--- src/rtl/ldst_pkg.sv ---
`default_nettype none
// ============================================================================
// Package : ldst_pkg
// Purpose : Shared types for the load/store functional unit: access-size
//           encoding, writeback exception codes, opcode/type bit positions
//           and the per-entry metadata kept for each outstanding load.
// Ports   : none (package)
// Rev     : 1.0  initial release
// ============================================================================
package ldst_pkg;

  typedef enum logic [1:0] {
    SZ_B = 2'd0,
    SZ_H = 2'd1,
    SZ_W = 2'd2,
    SZ_D = 2'd3
  } ldst_size_e;

  typedef enum logic [1:0] {
    EXC_NONE     = 2'b00,
    EXC_MISALIGN = 2'b01,
    EXC_ILLEGAL  = 2'b10
  } ldst_exc_e;

  localparam int OPC_STORE_BIT     = 3;
  localparam int TYPE_UNSIGNED_BIT = 2;

  // Metadata for one outstanding load; the tag and address are held in
  // parallel arrays in the unit because their widths are parameters.
  typedef struct packed {
    logic       discard;
    ldst_size_e size;
    logic       is_unsigned;
  } ld_meta_t;

endpackage
`default_nettype wire

--- src/rtl/ldst_fu_pipe_if.sv ---
`default_nettype none
// ============================================================================
// Interface : ldst_fu_pipe_if
// Purpose   : Bundles the issue port, data-cache request/response port and
//             writeback bus of the load/store unit.
// Modports  : slave  - the load/store unit (receives issue, drives D$ req/wb)
//             master - the environment (issue logic, D$, writeback consumer)
// Rev       : 1.0  initial release
// ============================================================================
interface ldst_fu_pipe_if #(
  parameter int XLEN  = 32,
  parameter int TAG_W = 6
);
  // issue
  logic              valid;
  logic              ready;
  logic [4:0]        opcode;
  logic [3:0]        ld_st_type;
  logic [XLEN-1:0]   rs1;
  logic [XLEN-1:0]   rs2;
  logic [XLEN-1:0]   imm;
  logic [TAG_W-1:0]  tag;
  logic              flush;
  // data cache
  logic              dc_req_valid;
  logic              dc_req_ready;
  logic              dc_req_we;
  logic [XLEN-1:0]   dc_req_addr;
  logic [XLEN-1:0]   dc_req_wdata;
  logic [XLEN/8-1:0] dc_req_be;
  logic              dc_resp_valid;
  logic [XLEN-1:0]   dc_resp_rdata;
  // writeback
  logic              wb_valid;
  logic [TAG_W-1:0]  wb_tag;
  logic [XLEN-1:0]   wb_result;
  logic [XLEN-1:0]   wb_address;
  logic [1:0]        wb_exc;

  modport slave (
    input  valid, opcode, ld_st_type, rs1, rs2, imm, tag, flush,
    input  dc_req_ready, dc_resp_valid, dc_resp_rdata,
    output ready, dc_req_valid, dc_req_we, dc_req_addr, dc_req_wdata, dc_req_be,
    output wb_valid, wb_tag, wb_result, wb_address, wb_exc
  );

  modport master (
    output valid, opcode, ld_st_type, rs1, rs2, imm, tag, flush,
    output dc_req_ready, dc_resp_valid, dc_resp_rdata,
    input  ready, dc_req_valid, dc_req_we, dc_req_addr, dc_req_wdata, dc_req_be,
    input  wb_valid, wb_tag, wb_result, wb_address, wb_exc
  );
endinterface
`default_nettype wire

--- src/rtl/ldst_load_fmt.sv ---
`default_nettype none
// ============================================================================
// Module  : ldst_load_fmt
// Purpose : Combinational load-data formatter. Shifts the addressed bytes of
//           a full aligned word down to bit 0, keeps 2^size bytes and zero-
//           or sign-extends to XLEN.
// Ports   : rdata (in, XLEN), offset (in, byte offset in word), size (in),
//           is_unsigned (in), result (out, XLEN)
// Rev     : 1.0  initial release
// ============================================================================
module ldst_load_fmt
  import ldst_pkg::*;
#(
  parameter int XLEN = 32
) (
  input  logic [XLEN-1:0]            rdata,
  input  logic [$clog2(XLEN/8)-1:0]  offset,
  input  ldst_size_e                 size,
  input  logic                       is_unsigned,
  output logic [XLEN-1:0]            result
);

  logic [XLEN-1:0] shifted;
  logic            sign_bit;
  int              nbits;

  always_comb begin
    shifted  = rdata >> {offset, 3'b000};
    nbits    = 8 << int'(size);
    if (nbits > XLEN) nbits = XLEN;
    sign_bit = 1'b0;
    for (int i = 0; i < XLEN; i++) begin
      if (i == nbits - 1) sign_bit = shifted[i];
    end
    for (int i = 0; i < XLEN; i++) begin
      result[i] = (i < nbits) ? shifted[i] : (sign_bit & ~is_unsigned);
    end
  end

endmodule
`default_nettype wire

--- src/rtl/ldst_fu_pipe.sv ---
`default_nettype none
// ============================================================================
// Module  : ldst_fu_pipe
// Purpose : Pipelined load/store unit. One issue register (S1) computes the
//           effective address, alignment/size faults and store lane data.
//           Outstanding loads are tracked in an in-order FIFO; responses pop
//           the head and are formatted onto a registered writeback bus.
// Ports   : clk, rst_n (async active-low), bus (ldst_fu_pipe_if.slave:
//           issue, flush, D$ request/response, writeback)
// Rev     : 1.0  initial release
// ============================================================================
module ldst_fu_pipe
  import ldst_pkg::*;
#(
  parameter int XLEN  = 32,
  parameter int TAG_W = 6,
  parameter int DEPTH = 4
) (
  input  logic           clk,
  input  logic           rst_n,
  ldst_fu_pipe_if.slave  bus
);

  localparam int NB    = XLEN / 8;
  localparam int OFF_W = $clog2(NB);
  localparam int PTR_W = $clog2(DEPTH);
  localparam logic [PTR_W:0] PTR_ONE = (PTR_W + 1)'(1);

  // ---------------- S1 issue register ----------------
  logic             s1_valid_q, s1_valid_d;
  logic             s1_store_q, s1_store_d;
  ldst_size_e       s1_size_q,  s1_size_d;
  logic             s1_uns_q,   s1_uns_d;
  logic [TAG_W-1:0] s1_tag_q,   s1_tag_d;
  logic [XLEN-1:0]  s1_addr_q,  s1_addr_d;
  logic [XLEN-1:0]  s1_data_q,  s1_data_d;

  // ---------------- load FIFO ----------------
  logic [PTR_W:0]   head_q, head_d, tail_q, tail_d;
  ld_meta_t         meta_q [DEPTH];
  ld_meta_t         meta_d [DEPTH];
  logic [TAG_W-1:0] ftag_q [DEPTH];
  logic [TAG_W-1:0] ftag_d [DEPTH];
  logic [XLEN-1:0]  faddr_q [DEPTH];
  logic [XLEN-1:0]  faddr_d [DEPTH];

  // ---------------- writeback register ----------------
  logic             wb_valid_q, wb_valid_d;
  logic [TAG_W-1:0] wb_tag_q,   wb_tag_d;
  logic [XLEN-1:0]  wb_result_q, wb_result_d;
  logic [XLEN-1:0]  wb_address_q, wb_address_d;
  ldst_exc_e        wb_exc_q,   wb_exc_d;

  logic [OFF_W-1:0] s1_off, align_mask;
  logic             s1_illegal, s1_misalign, s1_fault;
  ldst_exc_e        s1_exc;
  logic [NB-1:0]    s1_be;
  logic             fifo_empty, fifo_full, fifo_room;
  logic             pop, push, req_valid, handshake, depart, capture;
  logic [PTR_W-1:0] head_idx;
  ld_meta_t         head_meta;
  logic [XLEN-1:0]  fmt_result;
  logic             unused_bits;

  assign unused_bits = ^{bus.opcode[4], bus.opcode[2:0], bus.ld_st_type[3]};

  // S1 fault detection and lane formatting
  assign s1_off = s1_addr_q[OFF_W-1:0];

  always_comb begin
    for (int i = 0; i < OFF_W; i++) align_mask[i] = (i < int'(s1_size_q));
    for (int i = 0; i < NB; i++) begin
      s1_be[i] = s1_valid_q && (i >= int'(s1_off)) &&
                 (i < int'(s1_off) + (1 << int'(s1_size_q)));
    end
  end

  assign s1_illegal  = int'(s1_size_q) > OFF_W;
  assign s1_misalign = |(s1_off & align_mask);
  assign s1_fault    = s1_illegal || s1_misalign;
  assign s1_exc      = s1_illegal ? EXC_ILLEGAL : (s1_misalign ? EXC_MISALIGN : EXC_NONE);

  // FIFO status; a pop in the same cycle frees an entry for a push
  assign head_idx   = head_q[PTR_W-1:0];
  assign head_meta  = meta_q[head_idx];
  assign fifo_empty = (head_q == tail_q);
  assign fifo_full  = (head_q[PTR_W] != tail_q[PTR_W]) &&
                      (head_q[PTR_W-1:0] == tail_q[PTR_W-1:0]);
  assign pop        = bus.dc_resp_valid && !fifo_empty;
  assign fifo_room  = !fifo_full || pop;

  // Stores and faults yield the writeback slot to a returning load, so they
  // wait out any response cycle. Requests are also withheld during a flush
  // so no D$ access can be issued for an op that is being killed.
  assign req_valid = s1_valid_q && !bus.flush && !s1_fault &&
                     (s1_store_q ? !bus.dc_resp_valid : fifo_room);
  assign handshake = req_valid && bus.dc_req_ready;
  assign depart    = s1_valid_q && !bus.flush &&
                     (s1_fault ? !bus.dc_resp_valid : handshake);
  assign push      = handshake && !s1_store_q;
  assign bus.ready = !s1_valid_q || depart;
  assign capture   = bus.valid && bus.ready && !bus.flush;

  assign bus.dc_req_valid = req_valid;
  assign bus.dc_req_we    = s1_valid_q && s1_store_q;
  assign bus.dc_req_addr  = s1_valid_q ? {s1_addr_q[XLEN-1:OFF_W], {OFF_W{1'b0}}} : '0;
  assign bus.dc_req_wdata = s1_valid_q ? (s1_data_q << {s1_off, 3'b000}) : '0;
  assign bus.dc_req_be    = s1_be;

  ldst_load_fmt #(.XLEN(XLEN)) u_fmt (
    .rdata       (bus.dc_resp_rdata),
    .offset      (faddr_q[head_idx][OFF_W-1:0]),
    .size        (head_meta.size),
    .is_unsigned (head_meta.is_unsigned),
    .result      (fmt_result)
  );

  always_comb begin
    s1_valid_d = s1_valid_q;
    s1_store_d = s1_store_q;
    s1_size_d  = s1_size_q;
    s1_uns_d   = s1_uns_q;
    s1_tag_d   = s1_tag_q;
    s1_addr_d  = s1_addr_q;
    s1_data_d  = s1_data_q;
    if (bus.flush) begin
      s1_valid_d = 1'b0;
    end else if (capture) begin
      s1_valid_d = 1'b1;
      s1_store_d = bus.opcode[OPC_STORE_BIT];
      s1_size_d  = ldst_size_e'(bus.ld_st_type[1:0]);
      s1_uns_d   = bus.ld_st_type[TYPE_UNSIGNED_BIT];
      s1_tag_d   = bus.tag;
      s1_addr_d  = bus.rs1 + bus.imm;
      s1_data_d  = bus.rs2;
    end else if (depart) begin
      s1_valid_d = 1'b0;
    end
  end

  always_comb begin
    head_d  = pop  ? head_q + PTR_ONE : head_q;
    tail_d  = push ? tail_q + PTR_ONE : tail_q;
    meta_d  = meta_q;
    ftag_d  = ftag_q;
    faddr_d = faddr_q;
    if (push) begin
      meta_d[tail_q[PTR_W-1:0]]  = '{discard: 1'b0, size: s1_size_q, is_unsigned: s1_uns_q};
      ftag_d[tail_q[PTR_W-1:0]]  = s1_tag_q;
      faddr_d[tail_q[PTR_W-1:0]] = s1_addr_q;
    end
    // Killed loads keep their slot so their responses still pop in order
    if (bus.flush) begin
      for (int i = 0; i < DEPTH; i++) meta_d[i].discard = 1'b1;
    end
  end

  always_comb begin
    wb_valid_d   = 1'b0;
    wb_tag_d     = '0;
    wb_result_d  = '0;
    wb_address_d = '0;
    wb_exc_d     = EXC_NONE;
    if (pop && !head_meta.discard && !bus.flush) begin
      wb_valid_d   = 1'b1;
      wb_tag_d     = ftag_q[head_idx];
      wb_result_d  = fmt_result;
      wb_address_d = faddr_q[head_idx];
    end else if (depart && (s1_store_q || s1_fault)) begin
      wb_valid_d   = 1'b1;
      wb_tag_d     = s1_tag_q;
      wb_address_d = s1_addr_q;
      wb_exc_d     = s1_exc;
    end
  end

  always_ff @(posedge clk or negedge rst_n) begin
    if (!rst_n) begin
      s1_valid_q   <= 1'b0;
      s1_store_q   <= 1'b0;
      s1_size_q    <= SZ_B;
      s1_uns_q     <= 1'b0;
      s1_tag_q     <= '0;
      s1_addr_q    <= '0;
      s1_data_q    <= '0;
      head_q       <= '0;
      tail_q       <= '0;
      wb_valid_q   <= 1'b0;
      wb_tag_q     <= '0;
      wb_result_q  <= '0;
      wb_address_q <= '0;
      wb_exc_q     <= EXC_NONE;
    end else begin
      s1_valid_q   <= s1_valid_d;
      s1_store_q   <= s1_store_d;
      s1_size_q    <= s1_size_d;
      s1_uns_q     <= s1_uns_d;
      s1_tag_q     <= s1_tag_d;
      s1_addr_q    <= s1_addr_d;
      s1_data_q    <= s1_data_d;
      head_q       <= head_d;
      tail_q       <= tail_d;
      wb_valid_q   <= wb_valid_d;
      wb_tag_q     <= wb_tag_d;
      wb_result_q  <= wb_result_d;
      wb_address_q <= wb_address_d;
      wb_exc_q     <= wb_exc_d;
    end
  end

  // Entry payload needs no reset: the pointers define which entries are live
  always_ff @(posedge clk) begin
    meta_q  <= meta_d;
    ftag_q  <= ftag_d;
    faddr_q <= faddr_d;
  end

  assign bus.wb_valid   = wb_valid_q;
  assign bus.wb_tag     = wb_tag_q;
  assign bus.wb_result  = wb_result_q;
  assign bus.wb_address = wb_address_q;
  assign bus.wb_exc     = wb_exc_q;

endmodule
`default_nettype wire

--- src/flat_wrapper.sv ---
// flat-port wrapper written by rule: the top's interface ports become plain ports
module ldst_fu_pipe_flat import ldst_pkg::*;
#(
  parameter int XLEN  = 32,
  parameter int TAG_W = 6,
  parameter int DEPTH = 4
)
  (clk, rst_n, bus_valid, bus_opcode, bus_ld_st_type, bus_rs1, bus_rs2, bus_imm, bus_tag, bus_flush, bus_dc_req_ready, bus_dc_resp_valid, bus_dc_resp_rdata, bus_ready, bus_dc_req_valid, bus_dc_req_we, bus_dc_req_addr, bus_dc_req_wdata, bus_dc_req_be, bus_wb_valid, bus_wb_tag, bus_wb_result, bus_wb_address, bus_wb_exc);
  ldst_fu_pipe_if #(.XLEN(XLEN), .TAG_W(TAG_W)) bus_i ();
  input  logic clk;
  input  logic rst_n;
  input wire logic [$bits(bus_i.valid)-1:0] bus_valid;
  input wire logic [$bits(bus_i.opcode)-1:0] bus_opcode;
  input wire logic [$bits(bus_i.ld_st_type)-1:0] bus_ld_st_type;
  input wire logic [$bits(bus_i.rs1)-1:0] bus_rs1;
  input wire logic [$bits(bus_i.rs2)-1:0] bus_rs2;
  input wire logic [$bits(bus_i.imm)-1:0] bus_imm;
  input wire logic [$bits(bus_i.tag)-1:0] bus_tag;
  input wire logic [$bits(bus_i.flush)-1:0] bus_flush;
  input wire logic [$bits(bus_i.dc_req_ready)-1:0] bus_dc_req_ready;
  input wire logic [$bits(bus_i.dc_resp_valid)-1:0] bus_dc_resp_valid;
  input wire logic [$bits(bus_i.dc_resp_rdata)-1:0] bus_dc_resp_rdata;
  output wire logic [$bits(bus_i.ready)-1:0] bus_ready;
  output wire logic [$bits(bus_i.dc_req_valid)-1:0] bus_dc_req_valid;
  output wire logic [$bits(bus_i.dc_req_we)-1:0] bus_dc_req_we;
  output wire logic [$bits(bus_i.dc_req_addr)-1:0] bus_dc_req_addr;
  output wire logic [$bits(bus_i.dc_req_wdata)-1:0] bus_dc_req_wdata;
  output wire logic [$bits(bus_i.dc_req_be)-1:0] bus_dc_req_be;
  output wire logic [$bits(bus_i.wb_valid)-1:0] bus_wb_valid;
  output wire logic [$bits(bus_i.wb_tag)-1:0] bus_wb_tag;
  output wire logic [$bits(bus_i.wb_result)-1:0] bus_wb_result;
  output wire logic [$bits(bus_i.wb_address)-1:0] bus_wb_address;
  output wire logic [$bits(bus_i.wb_exc)-1:0] bus_wb_exc;
  assign bus_i.valid = bus_valid;
  assign bus_i.opcode = bus_opcode;
  assign bus_i.ld_st_type = bus_ld_st_type;
  assign bus_i.rs1 = bus_rs1;
  assign bus_i.rs2 = bus_rs2;
  assign bus_i.imm = bus_imm;
  assign bus_i.tag = bus_tag;
  assign bus_i.flush = bus_flush;
  assign bus_i.dc_req_ready = bus_dc_req_ready;
  assign bus_i.dc_resp_valid = bus_dc_resp_valid;
  assign bus_i.dc_resp_rdata = bus_dc_resp_rdata;
  assign bus_ready = bus_i.ready;
  assign bus_dc_req_valid = bus_i.dc_req_valid;
  assign bus_dc_req_we = bus_i.dc_req_we;
  assign bus_dc_req_addr = bus_i.dc_req_addr;
  assign bus_dc_req_wdata = bus_i.dc_req_wdata;
  assign bus_dc_req_be = bus_i.dc_req_be;
  assign bus_wb_valid = bus_i.wb_valid;
  assign bus_wb_tag = bus_i.wb_tag;
  assign bus_wb_result = bus_i.wb_result;
  assign bus_wb_address = bus_i.wb_address;
  assign bus_wb_exc = bus_i.wb_exc;
  ldst_fu_pipe #(.XLEN(XLEN), .TAG_W(TAG_W), .DEPTH(DEPTH)) u_core (.clk(clk), .rst_n(rst_n), .bus(bus_i));
endmodule
--- config.mk ---
export PLATFORM = ihp-sg13g2
export DESIGN_NAME = ldst_fu_pipe_flat
export DESIGN_NICKNAME = d
export VERILOG_FILES = /design/src/rtl/ldst_pkg.sv /design/src/rtl/ldst_fu_pipe_if.sv /design/src/rtl/ldst_load_fmt.sv /design/src/rtl/ldst_fu_pipe.sv /design/src/flat_wrapper.sv
export SDC_FILE = /design/constraint.sdc
export NUM_CORES = 1
export LEC_CHECK = 0
export BUFFER_PORTS_ARGS = -buffer_cell sg13g2_buf_2
export CAP_MARGIN = 10
export CORE_MARGIN = 25
export CORE_UTILIZATION = 35
export DETAILED_ROUTE_END_ITERATION = 10
export GPL_TIMING_DRIVEN = 0
export PLACE_DENSITY_LB_ADDON = 0.15
export SYNTH_ARGS = -nofsm -noshare
export SYNTH_HDL_FRONTEND = slang
export SYNTH_SLANG_ARGS = --single-unit
export TNS_END_PERCENT = 50
--- constraint.sdc ---
create_clock -name clk -period 2.5 [get_ports clk]
set_input_delay 0.375 -clock clk [delete_from_list [all_inputs] [get_ports clk]]
set_output_delay 0.375 -clock clk [all_outputs]
set_load 0.02 [all_outputs]
### Word level (Yosys, flattened, before mapping)

Cells that the tools add are included.

* register bits after elaboration: 322
* input bits: 149
* word-level logic and storage cells: 268
* output and inout bits: 144

* add/sub/neg operators: 5
* order comparisons: 46
* mux-type cells: 101
* shift-type cells: 4
* reduce and logical (&&, ||, !) cells: 38
* bitwise operators: 6
* eq/ne operators: 34

Operator list (count)
* equality test 6 x 32 -> 1 bit (first input constant): 16
* < comparator 6 x 32 -> 1 bit (first input constant): 16
* 2-to-1 mux 32 bit: 9
* equality test 5 x 32 -> 1 bit (first input constant): 8
* < comparator 5 x 32 -> 1 bit (first input constant): 8
* bitwise mux 128 bit: 1
* equality test 4 x 32 -> 1 bit (first input constant): 4
* < comparator 3 x 32 -> 1 bit (first input constant): 4
* < comparator 4 x 32 -> 1 bit (first input constant): 4
* 2-to-1 mux 1 bit: 72
* binary-select mux 32 bit (select 2 bit): 1
* demux 32 bit (select 2 bit): 1
* equality test 3 x 32 -> 1 bit (first input constant): 2
* < comparator 1 x 32 -> 1 bit (first input constant): 2
* < comparator 2 x 32 -> 1 bit (first input constant): 2
* adder 3 x 32 -> 32 bit: 1
* adder 32 bit: 1
* equality test 2 x 32 -> 1 bit (first input constant): 1
* greater-than comparator 32 x 7 -> 1 bit (second input constant): 1
* logical NOT 32 bit: 1
* << shifter 1 x 2 -> 32 bit (first input constant): 1
* << shifter 32 x 5 -> 32 bit: 1
* << shifter 4 x 2 -> 32 bit (first input constant): 1
* right shift 32 x 5 -> 32 bit: 1
* 30 further kinds: 75

### Logic depth before layout (Yosys ltp)

Gate-level depths: netlist of run 1.

* word-level depth: 44
* mapped depth: 15
* gate-level depth less buffers: 14

### Modules after synthesis

A second synthesis of run 1 with hierarchy kept.

* cell total of the unflattened synthesis: 1421
* area, all modules: 29295.0 um^2

Modules (own cells, without submodules)
* ldst_fu_pipe: cells an instance 1300, instances 1, area each 27965.4 um^2, sequential area each 15774.4 um^2
* ldst_load_fmt: cells an instance 121, instances 1, area each 1329.7 um^2, sequential area each 0.0 um^2

### Least setup slack after synthesis of run 1

No wires, ideal clock.

* path kind: in2reg
* start: input bus_rs1[1]
* end: register u_core.s1_addr_q[31]
* data required time: 2.380 ns
* stages on the path: 14
* setup slack: 0.199 ns
* path buffers: 0
* arrival: 2.181 ns
* path through: a22oi_1 > nor4_2 > nor4_1 > or4_1 > a221oi_1 > o21ai_1 > or3_1 > nand3_1 > a21o_2 > nand4_1 > o21ai_1 > a221oi_1 > or3_1 > nand3_1

* longest elaborated chain between the ends: 1

RTL lines
* start: declaration: RTL line flat_wrapper.sv:15 `input wire logic [$bits(bus_i.rs1)-1:0] bus_rs1;`
* adder 32 bit: RTL line ldst_fu_pipe.sv:134 `s1_addr_d = bus.rs1 + bus.imm;`
* end signal: assignment: RTL line ldst_fu_pipe.sv:199 `s1_addr_q <= s1_addr_d;`
* end: declaration: RTL line ldst_fu_pipe.sv:35 `logic [XLEN-1:0] s1_addr_q, s1_addr_d;`

No other way between the ends.
A chain may end at the register's enable or synchronous reset.

### Final worst setup path of run 1

* start: input bus_imm[1]
* end: register u_core.s1_addr_q[31]

* longest elaborated chain between the ends: 1

RTL lines
* start: declaration: RTL line flat_wrapper.sv:17 `input wire logic [$bits(bus_i.imm)-1:0] bus_imm;`
* adder 32 bit: RTL line ldst_fu_pipe.sv:134

No other way between the ends.

==> impl_metrics.env, run 1 <==
export IMPL_outcome="complete, no violations"
export IMPL_yosys_area_top_type="dfrbpq_1"
export IMPL_grt_start_max_net_pins=9
export IMPL_hp_class="primary input to flip-flop"
export IMPL_crit_required_ps=2650
export IMPL_grt_pass1_vias=13000
export IMPL_wl_per_cell_um=35.4
export IMPL_drt_iter0_drc=503
export IMPL_critPathSlowestCell="or4_1"
export IMPL_port_buffers=278
export IMPL_nFillCells=4771
export IMPL_cts_buffers=50
export IMPL_routed_wl_mm=71.7
export IMPL_cts_hold_repair_buffers=0
export IMPL_rsz0062_at_grt="yes"
export IMPL_grt_pass1_wl_mm=103
export IMPL_fin_nets=2167
export IMPL_path_delay_family="compound AO/OA/AOI/OAI gates"
export IMPL_cts_max_level=3
export IMPL_drive_gt1_share_pct=19.7
export IMPL_finalHoldViolCount=0
export IMPL_cts_sinks=322
export IMPL_antenna_cells=0
export IMPL_maxSlewHeadroom_pct=81.2
export IMPL_drtAntennaViolNets=0
export IMPL_cap_violations=0
export IMPL_synth_cells=1397
export IMPL_start_util_pct=35.5
export IMPL_whs_ps=281
export IMPL_design_area_sq_mm=0.0365
export IMPL_rows=75
export IMPL_drc=0
export IMPL_fp_dieH_um=337
export IMPL_powerDensity_mw_per_mm2=471
export IMPL_dp_hpwl_mm=57.5
export IMPL_cts_buffer_depth=3
export IMPL_period_needed_ps=2460
export IMPL_clk_latency_ps=270
export IMPL_syn_area_sq_mm=0.0289
export IMPL_dr_total_vias=11800
export IMPL_slowest_delay_ps=200
export IMPL_grt_overflow=0
export IMPL_whs_path_depth=3
export IMPL_worstMarginPinSlew_ps=471
export IMPL_cp_arrival_ps=2610
export IMPL_synth_area_leaders="dfrbpq_1 (55%), mux2_1 (15%), mux4_1 (5.4%)"
export IMPL_start_kind="primary input"
export IMPL_worstReg2RegStart="u_core.s1_addr_q[0]$_DFFE_PN0P_"
export IMPL_cts_tree="done"
export IMPL_routedLengthmetal2_mm=36.0
export IMPL_layout_setup_ws_ps=37.5
export IMPL_vias_per_cell=5.85
export IMPL_clock_root_buffer="buf_16"
export IMPL_yosysTopAreaCellShare_pct=54.6
export IMPL_worstHoldStart="bus_valid"
export IMPL_synth_seq_area_share_pct=54.6
export IMPL_ys_seq_elements=322
export IMPL_clock_fmax_ghz=0.406
export IMPL_drv_fanout=0
export IMPL_crit_cells=19
export IMPL_syn_to_final_growth_pct=26.5
export IMPL_place_congestion=0.604
export IMPL_coreArea_sq_mm=0.0812
export IMPL_cp_max_fo=3
export IMPL_pin_count=293
export IMPL_path_clk_slew_ps=20
export IMPL_postPlaceCellArea_sq_mm=0.0334
export IMPL_antenna_found_initial=0
export IMPL_cp_buffers_inverters=5
export IMPL_vdd_ir_drop_worst_mv=7.45
export IMPL_die_x_um=337
export IMPL_setup_tns_final_ps=0
export IMPL_die_area_sq_mm=0.114
export IMPL_avgSynthCellArea_sq_um=20.7
export IMPL_cp_startpoint="bus_imm[1]"
export IMPL_top_layer="Metal4"
export IMPL_crit_chain="buf_16 -> a22oi_1 -> nor4_2 -> buf_8 -> nor4_2 -> or4_1 -> a221oi_1 -> buf_2 -> o21ai_1 -> or3_1 -> nand4_1 -> a21o_2 -> a221oi_1 -> buf_2 -> nor2_2 -> a221oi_1 -> buf_1 -> o21ai_1 -> nand3_1"
export IMPL_cpMostUsedCell="a221oi_1"
export IMPL_synth_cell_types=33
export IMPL_cp_end_kind="flip-flop"
export IMPL_finalSetupViolCount=0
export IMPL_tap_cells=0
export IMPL_wl_metal4_um=767
export IMPL_skew_ps=7.26
export IMPL_slew_viol_final=0
export IMPL_synth_main_ff_cell="dfrbpq_1"
export IMPL_p_total_w=0.0172
export IMPL_dr_pass1_iters=5
export IMPL_metal3_length_mm=35.0
export IMPL_yosysWarnings=1
export IMPL_rr_worst_depth=16
export IMPL_power_leakage_nw=3030
export IMPL_period_share_pct=98.5
export IMPL_track_usage_pct=8.09
export IMPL_worst_setup_path_type="primary input to flip-flop"
export IMPL_dpl_worst_slack_ps=-953
layout by cell type, fill, tap and decap left out, types with 2 or more instances in the layout:
master / count
a21o_1: 12
a21o_2: 2
a21oi_1: 61
a21oi_2: 2
a221oi_1: 8
a22oi_1: 59
and2_1: 53
and3_1: 3
buf_1: 205
buf_16: 59
buf_2: 298
buf_4: 17
buf_8: 9
dfrbpq_1: 322
inv_1: 58
mux2_1: 244
mux4_1: 41
nand2_1: 107
nand2b_1: 14
nand3_1: 7
nand4_1: 4
nor2_1: 65
nor2_2: 3
nor2b_1: 11
nor3_1: 16
nor3_2: 2
nor4_1: 5
nor4_2: 3
o21ai_1: 64
or2_1: 15
or3_1: 8
tiehi: 168
tielo: 2
xnor2_1: 50
xor2_1: 21
synth_stat cells, types with 8 or more instances:
cell / count
or2_1: 15
nor2_1: 68
a21oi_1: 61
and2_1: 54
mux4_1: 41
nand2b_1: 14
a221oi_1: 8
nor2b_1: 12
xor2_1: 21
or3_1: 8
mux2_1: 244
xnor2_1: 50
nand2_1: 108
buf_1: 128
o21ai_1: 64
inv_1: 58
nor3_1: 18
a21o_1: 12
dfrbpq_1: 322
a22oi_1: 59
area by class of cell:
cell class | instances | area (sq um) | share of cell area (%)
sequential | 322 | 15800 | 43.2
multi-input combinational | 886 | 11900 | 32.5
timing repair buffer | 401 | 3710 | 10.2
clock buffer | 58 | 2630 | 7.20
tie | 170 | 1230 | 3.38
buffer | 129 | 983 | 2.69
inverter | 58 | 316 | 0.864
where the power goes:
group / internal (W) / switching, W / total [W]
combinational: 0.00192 / 0.00179 / 0.00371
sequential: 0.00819 / 0.000284 / 0.00848
clock: 0.00337 / 0.00163 / 0.00500
cell families (layout without fill, tap and decap cells):
kind of cell | Yosys count | count (layout) | synth area share, %
DFF | 322 | 322 | 54.6
and+or+nand+nor | 322 | 322 | 9.32
muxes | 285 | 285 | 20.7
AOI/OAI and AO/OA | 208 | 208 | 7.28
buffers and inverters | 187 | 646 | 4.39
xor gates and xnor gates | 71 | 71 | 3.57
other | 2 | 170 | 0.0503
layer usage:
layer	track usage [%]	vias up
Metal1	-	6214
Metal3	14.0	124
Metal5	0	-
Metal4	0.0413	0
Metal2	18.7	5499
per-stage QoR:
stage,util (%),std cells
finish,45.0,2024
global route,45.0,2024
CTS,44.5,2014
detailed placement,41.1,1947
global placement,40.1,1843
floorplan,-,1565
path summary, 6_finish.rpt:
check	end	slack [ps]
min reg2reg	u_core.meta_q[1]$_DFFE_PP_	280
max in group asynchronous	u_core.bus.wb_result[19]$_DFF_PN0_	750
max	u_core.s1_addr_q[31]$_DFFE_PN0P_	40
min in group asynchronous	u_core.s1_addr_q[28]$_DFFE_PN0P_	770
min	u_core.s1_valid_q$_DFFE_PN0P_	280
max reg2reg	u_core.bus.wb_address[10]$_DFF_PN0_	140
worst reg2reg max path: stages, from the launching register on:
cell	delay, ps
dfrbpq_1	170
buf_1	110
buf_4	110
inv_1	60
buf_4	130
a22oi_1	140
inv_1	70
and4_2	220
nand2_2	110
o21ai_1	70
and2_2	140
nor2b_2	170
buf_1	100
buf_1	120
buf_1	260
a22oi_1	190
inv_1	50
state kept, by name, indices dropped and copies added, names as in the netlist, 6 cells and up:
signal                 count
u_core.ftag_q             24
u_core.bus.wb_result      32
u_core.s1_data_q          32
u_core.faddr_q           128
u_core.s1_addr_q          32
u_core.s1_tag_q            6
u_core.bus.wb_tag          6
u_core.bus.wb_address     32
u_core.meta_q             16
what timing repair did:
| item | CTS | global route |
|---|---|---|
| gates cloned | 0 | 0 |
| setup buffers | 9 | 11 |
| pin swaps | 5 | 16 |
| setup endpoints to repair | 288 | 227 |
| gates resized for setup | 43 | 38 |
| hold endpoints to repair | 0 | 0 |
No activity file was read; power rests on OpenSTA's default activity.
==> run 2, diff against run 1 <==
--- a/config.mk
+++ b/config.mk
@@ -7,10 +7,10 @@
 export LEC_CHECK = 0
 export BUFFER_PORTS_ARGS = -buffer_cell sg13g2_buf_2
 export CAP_MARGIN = 10
+export CORE_ASPECT_RATIO = 0.5
 export CORE_MARGIN = 25
 export CORE_UTILIZATION = 35
 export DETAILED_ROUTE_END_ITERATION = 10
-export GPL_TIMING_DRIVEN = 0
 export PLACE_DENSITY_LB_ADDON = 0.15
 export SYNTH_ARGS = -nofsm -noshare
 export SYNTH_HDL_FRONTEND = slang
==> run 2 against run 1 <==
Clock power is essentially flat; global-route usage shrank 1.3 points; clock skew shrank 1.1 ps; highest routed layer unchanged; critical endpoint unchanged.
==> impl_metrics.env, run 2 (same netlist as run 1, synthesis figures left out) <==
export IMPL_layout_commonest_cell="dfrbpq_1"
export IMPL_die_x_um=456
export IMPL_cts_max_level=3
export IMPL_cts_sinks=322
export IMPL_skew_ps=6.11
export IMPL_fp_dieH_um=253
export IMPL_clk_latency_ps=280
export IMPL_largest_register="u_core.faddr_q"
export IMPL_grt_start_max_net_pins=9
export IMPL_routed_wl_mm=61.9
export IMPL_finalSetupViolCount=0
export IMPL_clock_root_buffer="buf_16"
export IMPL_cap_violations=0
export IMPL_cts_hold_repair_buffers=0
export IMPL_top_usage_layer="Metal2"
export IMPL_drv_fanout=0
export IMPL_vdd_ir_drop_worst_mv=6.03
export IMPL_drt_iter0_drc=502
export IMPL_worst_setup_path_type="primary input to flip-flop"
export IMPL_slew_viol_final=0
export IMPL_pin_count=293
export IMPL_wl_per_cell_um=31.2
export IMPL_dr_total_vias=11300
export IMPL_cts_tree="done"
export IMPL_drtAntennaViolNets=0
export IMPL_start_kind="primary input"
export IMPL_worstMarginPinSlew_ps=470
export IMPL_clock_fmax_ghz=0.415
export IMPL_outcome="complete, no violations"
export IMPL_cts_buffers=50
export IMPL_port_buffers=285
export IMPL_tap_cells=0
export IMPL_grt_pass1_wl_mm=92.0
export IMPL_vias_per_cell=5.69
export IMPL_crit_required_ps=2650
export IMPL_metal3_length_mm=27.0
export IMPL_wl_metal4_um=687
export IMPL_antenna_found_initial=0
export IMPL_place_congestion=0.533
export IMPL_utilization_pct=44.3
export IMPL_setup_tns_final_ps=0
export IMPL_power_leakage_nw=3060
export IMPL_cts_buffer_depth=3
export IMPL_syn_to_final_growth_pct=24.7
export IMPL_dp_hpwl_mm=48.9
export IMPL_routedLengthmetal2_mm=34.3
export IMPL_hp_class="primary input to flip-flop"
export IMPL_path_clk_slew_ps=30
export IMPL_start_util_pct=35.5
export IMPL_use_metal4_pct=0.0108
export IMPL_cp_arrival_ps=2560
export IMPL_cp_max_fo=3
export IMPL_die_area_sq_mm=0.115
export IMPL_rows=53
export IMPL_drc=0
export IMPL_grt_metal3_usage_pct=11.1
export IMPL_maxSlewHeadroom_pct=81.2
export IMPL_place_inst=1918
export IMPL_grt_overflow=0
export IMPL_dr_pass1_iters=4
export IMPL_rsz0062_at_grt="yes"
export IMPL_fin_nets=2124
export IMPL_drive_gt1_share_pct=19.2
export IMPL_antenna_cells=0
export IMPL_most_common_layout_cells="dfrbpq_1 (322), buf_2 (306), mux2_1 (244), buf_1 (176), tiehi (168)"
export IMPL_finalHoldViolCount=0
export IMPL_coreArea_sq_mm=0.0813
export IMPL_use_metal2_pct=16.7
export IMPL_largest_reg_flops=128
export IMPL_period_share_pct=96.3
export IMPL_track_usage_pct=6.81
export IMPL_p_total_w=0.0169
export IMPL_whs_ps=275
export IMPL_period_needed_ps=2410
export IMPL_powerDensity_mw_per_mm2=469
export IMPL_final_cells=1981
export IMPL_grt_pass1_vias=12300
export IMPL_cp_end_kind="flip-flop"
-- run 2: final timing paths --
kind	from	to	slack, ps	cells past startpoint
min reg2reg	u_core.head_q[2]$_DFFE_PN0P_	u_core.head_q[2]$_DFFE_PN0P_	290	1
min	bus_valid	u_core.s1_valid_q$_DFFE_PN0P_	280	3
max	bus_imm[2]	u_core.s1_addr_q[31]$_DFFE_PN0P_	90	16
min in group asynchronous	rst_n	u_core.bus.wb_result[22]$_DFF_PN0_	420	1
max in group asynchronous	rst_n	u_core.s1_addr_q[15]$_DFFE_PN0P_	1420	4
max reg2reg	u_core.s1_addr_q[0]$_DFFE_PN0P_	u_core.bus.wb_address[11]$_DFF_PN0_	330	12
-- run 2: repair_timing --
item / CTS / global route
endpoints found under the setup margin: 0 / 27
gates resized for setup: 0 / 11
setup buffers: 0 / 5
-- run 2: area by class of cell --
type                       count  area (sq um)
sequential                   322         15800
multi-input combinational    886         11900
timing repair buffer         487          4180
inverter                      58           316
clock buffer                  58          2630
tie                          170          1230
fill                        4766         45300
-- run 2: where the power goes --
part / total, W / switching (W) / internal (W)
registers: 0.00869 / 0.000498 / 0.00820
logic: 0.00320 / 0.00140 / 0.00180
clock network: 0.00498 / 0.00161 / 0.00337
-- run 2: through the flow --
| step | setup slack [ps] | instance area [sq um] |
|---|---|---|
| after detailed placement | -305 | 33200 |
| after global routing | -127 | 36000 |
| after floorplan | 199 | 30100 |
| after global placement | -256 | 33200 |
| after CTS | 7.09 | 35800 |
| final | 93.1 | 36000 |
-- run 2: worst max-delay path, cell delays in order --
cell	delay, ps
buf_16	60
a21oi_2	60
o21ai_1	130
nor4_2	150
or4_1	170
a221oi_1	100
buf_2	130
o21ai_1	200
or3_1	160
nand4_1	160
a21o_2	190
a221oi_1	180
nor2_1	90
a221oi_1	180
or3_1	140
nand3_1	60
-- run 2: metal layers --
metal | share of wire [%] | vias to the layer above
Metal5 | 0 | -
Metal3 | 44 | 70
Metal4 | 1.1 | 0
Metal2 | 55 | 5085
Metal1 | - | 6117
==> run 3, diff against run 2 <==
--- a/config.mk
+++ b/config.mk
@@ -12,6 +12,7 @@
 export CORE_UTILIZATION = 35
 export DETAILED_ROUTE_END_ITERATION = 10
 export PLACE_DENSITY_LB_ADDON = 0.15
+export RECOVER_POWER = 25
 export SYNTH_ARGS = -nofsm -noshare
 export SYNTH_HDL_FRONTEND = slang
 export SYNTH_SLANG_ARGS = --single-unit
==> run 3 against run 2 <==
Clock power barely moved; highest routed layer unchanged; critical endpoint unchanged; global-route usage did not move; sequential power barely moved; non-clock buffer count did not move; clock skew barely moved; combinational power barely moved; via count fell by 0.26%; flip-flop and latch count did not move; clock-buffer cell count did not move; utilization fell by 0.13 points; setup slack got worse by 5.2 ps; wire length fell by 0.13%.
==> impl_metrics.env, run 3 (same netlist as run 1, synthesis figures left out) <==
export IMPL_cts_buffers=50
export IMPL_wl_metal4_um=705
export IMPL_seqPwrFrac_pct=51.5
export IMPL_cp_arrival_ps=2560
export IMPL_syn_to_final_growth_pct=24.3
export IMPL_cts_max_level=3
export IMPL_grt_start_max_net_pins=9
export IMPL_grt_pass1_vias=12300
export IMPL_cts_sinks=322
export IMPL_path_clk_slew_ps=30
export IMPL_largest_reg_flops=128
export IMPL_powerDensity_mw_per_mm2=470
export IMPL_clock_root_buffer="buf_16"
export IMPL_rsz0062_at_grt="yes"
export IMPL_worstHoldStart="bus_valid"
export IMPL_p_int_w=0.0134
export IMPL_clk_latency_ps=280
export IMPL_start_util_pct=35.5
export IMPL_r2r_setup_slack_ps=340
export IMPL_slew_viol_final=0
export IMPL_cts_tree="done"
export IMPL_dr_total_vias=11200
export IMPL_most_common_layout_cells="dfrbpq_1 (322), buf_2 (250), mux2_1 (244), buf_1 (233), tiehi (168)"
export IMPL_crit_required_ps=2650
export IMPL_largest_register="u_core.faddr_q"
export IMPL_maxSlewHeadroom_pct=81.7
export IMPL_cts_buffer_depth=3
export IMPL_finalSetupViolCount=0
export IMPL_top_layer="Metal4"
export IMPL_worstReg2RegStart="u_core.s1_addr_q[0]$_DFFE_PN0P_"
export IMPL_start_kind="primary input"
export IMPL_dpl_worst_slack_ps=-305
export IMPL_antenna_found_initial=0
export IMPL_cap_violations=0
export IMPL_coreArea_sq_mm=0.0813
export IMPL_layout_setup_ws_ps=87.8
export IMPL_comb_power_share_pct=18.9
export IMPL_pin_count=293
export IMPL_power_leakage_nw=3060
export IMPL_dr_pass1_iters=4
export IMPL_hp_class="primary input to flip-flop"
export IMPL_drc=0
export IMPL_outcome="complete, no violations"
export IMPL_worst_setup_path_type="primary input to flip-flop"
export IMPL_dp_hpwl_mm=48.9
export IMPL_cp_startpoint="bus_imm[2]"
export IMPL_grt_pass1_wl_mm=92.0
export IMPL_fin_nets=2124
export IMPL_cp_end_kind="flip-flop"
export IMPL_timing_rr_end="u_core.bus.wb_address[11]$_DFF_PN0_"
export IMPL_port_buffers=285
export IMPL_grt_overflow=0
export IMPL_p_clk_share_pct=29.5
export IMPL_tap_cells=0
export IMPL_drtAntennaViolNets=0
export IMPL_drv_fanout=0
export IMPL_period_needed_ps=2410
export IMPL_whs_path_depth=3
export IMPL_layout_commonest_cell="dfrbpq_1"
export IMPL_period_share_pct=96.5
export IMPL_finalHoldViolCount=0
export IMPL_whs_ps=276
export IMPL_skew_ps=6.01
export IMPL_die_area_sq_mm=0.115
export IMPL_drt_iter0_drc=496
export IMPL_die_x_um=456
export IMPL_p_switching_w=0.00351
export IMPL_worstMarginPinSlew_ps=459
export IMPL_postPlaceCellArea_sq_mm=0.0332
export IMPL_rows=53
export IMPL_place_congestion=0.533
export IMPL_fp_dieH_um=253
export IMPL_antenna_cells=0
export IMPL_vdd_ir_drop_worst_mv=6.48
export IMPL_clock_fmax_ghz=0.415
export IMPL_vias_per_cell=5.68
export IMPL_track_usage_pct=6.81
export IMPL_routedLengthmetal2_mm=34.2
export IMPL_rr_worst_depth=12
export IMPL_wl_per_cell_um=31.2
export IMPL_cp_max_fo=3
export IMPL_holdPathEnd="u_core.s1_valid_q$_DFFE_PN0P_"
export IMPL_design_area_sq_mm=0.0359
export IMPL_metal3_length_mm=26.9
export IMPL_switching_share_pct=20.8
export IMPL_drive_gt1_share_pct=16.4
export IMPL_routed_wl_mm=61.8
-- run 3: cell type report --
class / count / area [sq um]
fill: 4791 / 45400
sequential: 322 / 15800
multi-input combinational: 886 / 11900
timing repair buffer: 487 / 4080
clock buffer: 58 / 2630
tie: 170 / 1230
inverter: 58 / 316
-- run 3: worst max path at each step --
stage / end / cells past startpoint
2_1_floorplan: u_core.s1_addr_q[31]$_DFFE_PN0P_ / 14
3_3_place_gp: u_core.s1_addr_q[31]$_DFFE_PN0P_ / 16
3_5_place_dp: u_core.s1_addr_q[31]$_DFFE_PN0P_ / 16
4_1_cts: u_core.s1_addr_q[31]$_DFFE_PN0P_ / 16
5_1_grt: u_core.s1_addr_q[30]$_DFFE_PN0P_ / 17
6_report: u_core.s1_addr_q[31]$_DFFE_PN0P_ / 16
-- run 3: stage by stage --
step	power [W]	instances	util, %	TNS, ps
floorplan	0.0111	1565	-	0
finish	0.0169	1981	44.2	0
detailed placement	0.0120	1918	40.9	-871
global route	0.0175	1981	44.2	-245
global placement	0.0120	1918	40.9	-667
CTS	0.0170	1976	44.1	0
-- run 3: routing by layer --
metal   global-route usage, %  up-vias
Metal1                      -     6118
Metal2                   16.7     5049
Metal3                   11.1       76
Metal4                 0.0108        0
Metal5                      0        -
-- run 3: worst max-delay path, stage by stage --
cell      delay (ps)
buf_16            60
a21oi_2           60
o21ai_1          130
nor4_2           150
or4_1            170
a221oi_1         100
buf_2            130
o21ai_1          200
or3_1            160
nand4_1          170
a21o_2           190
a221oi_1         180
nor2_1            90
a221oi_1         180
or3_1            140
nand3_1           60
-- run 3: timing repair --
action,4_1_cts,5_1_grt
setup buffers,0,5
hold buffers,0,0
gates resized for setup,0,11
setup endpoints to repair,0,27
-- run 3: power by group through the flow --
stage	Combinational, W	Clock (W)	Sequential, W
after floorplan	0.00263	0	0.00844
after global placement	0.00319	0	0.00877
final	0.00320	0.00498	0.00869
after CTS	0.00323	0.00506	0.00872
after global routing	0.00348	0.00525	0.00880
after detailed placement	0.00321	0	0.00877
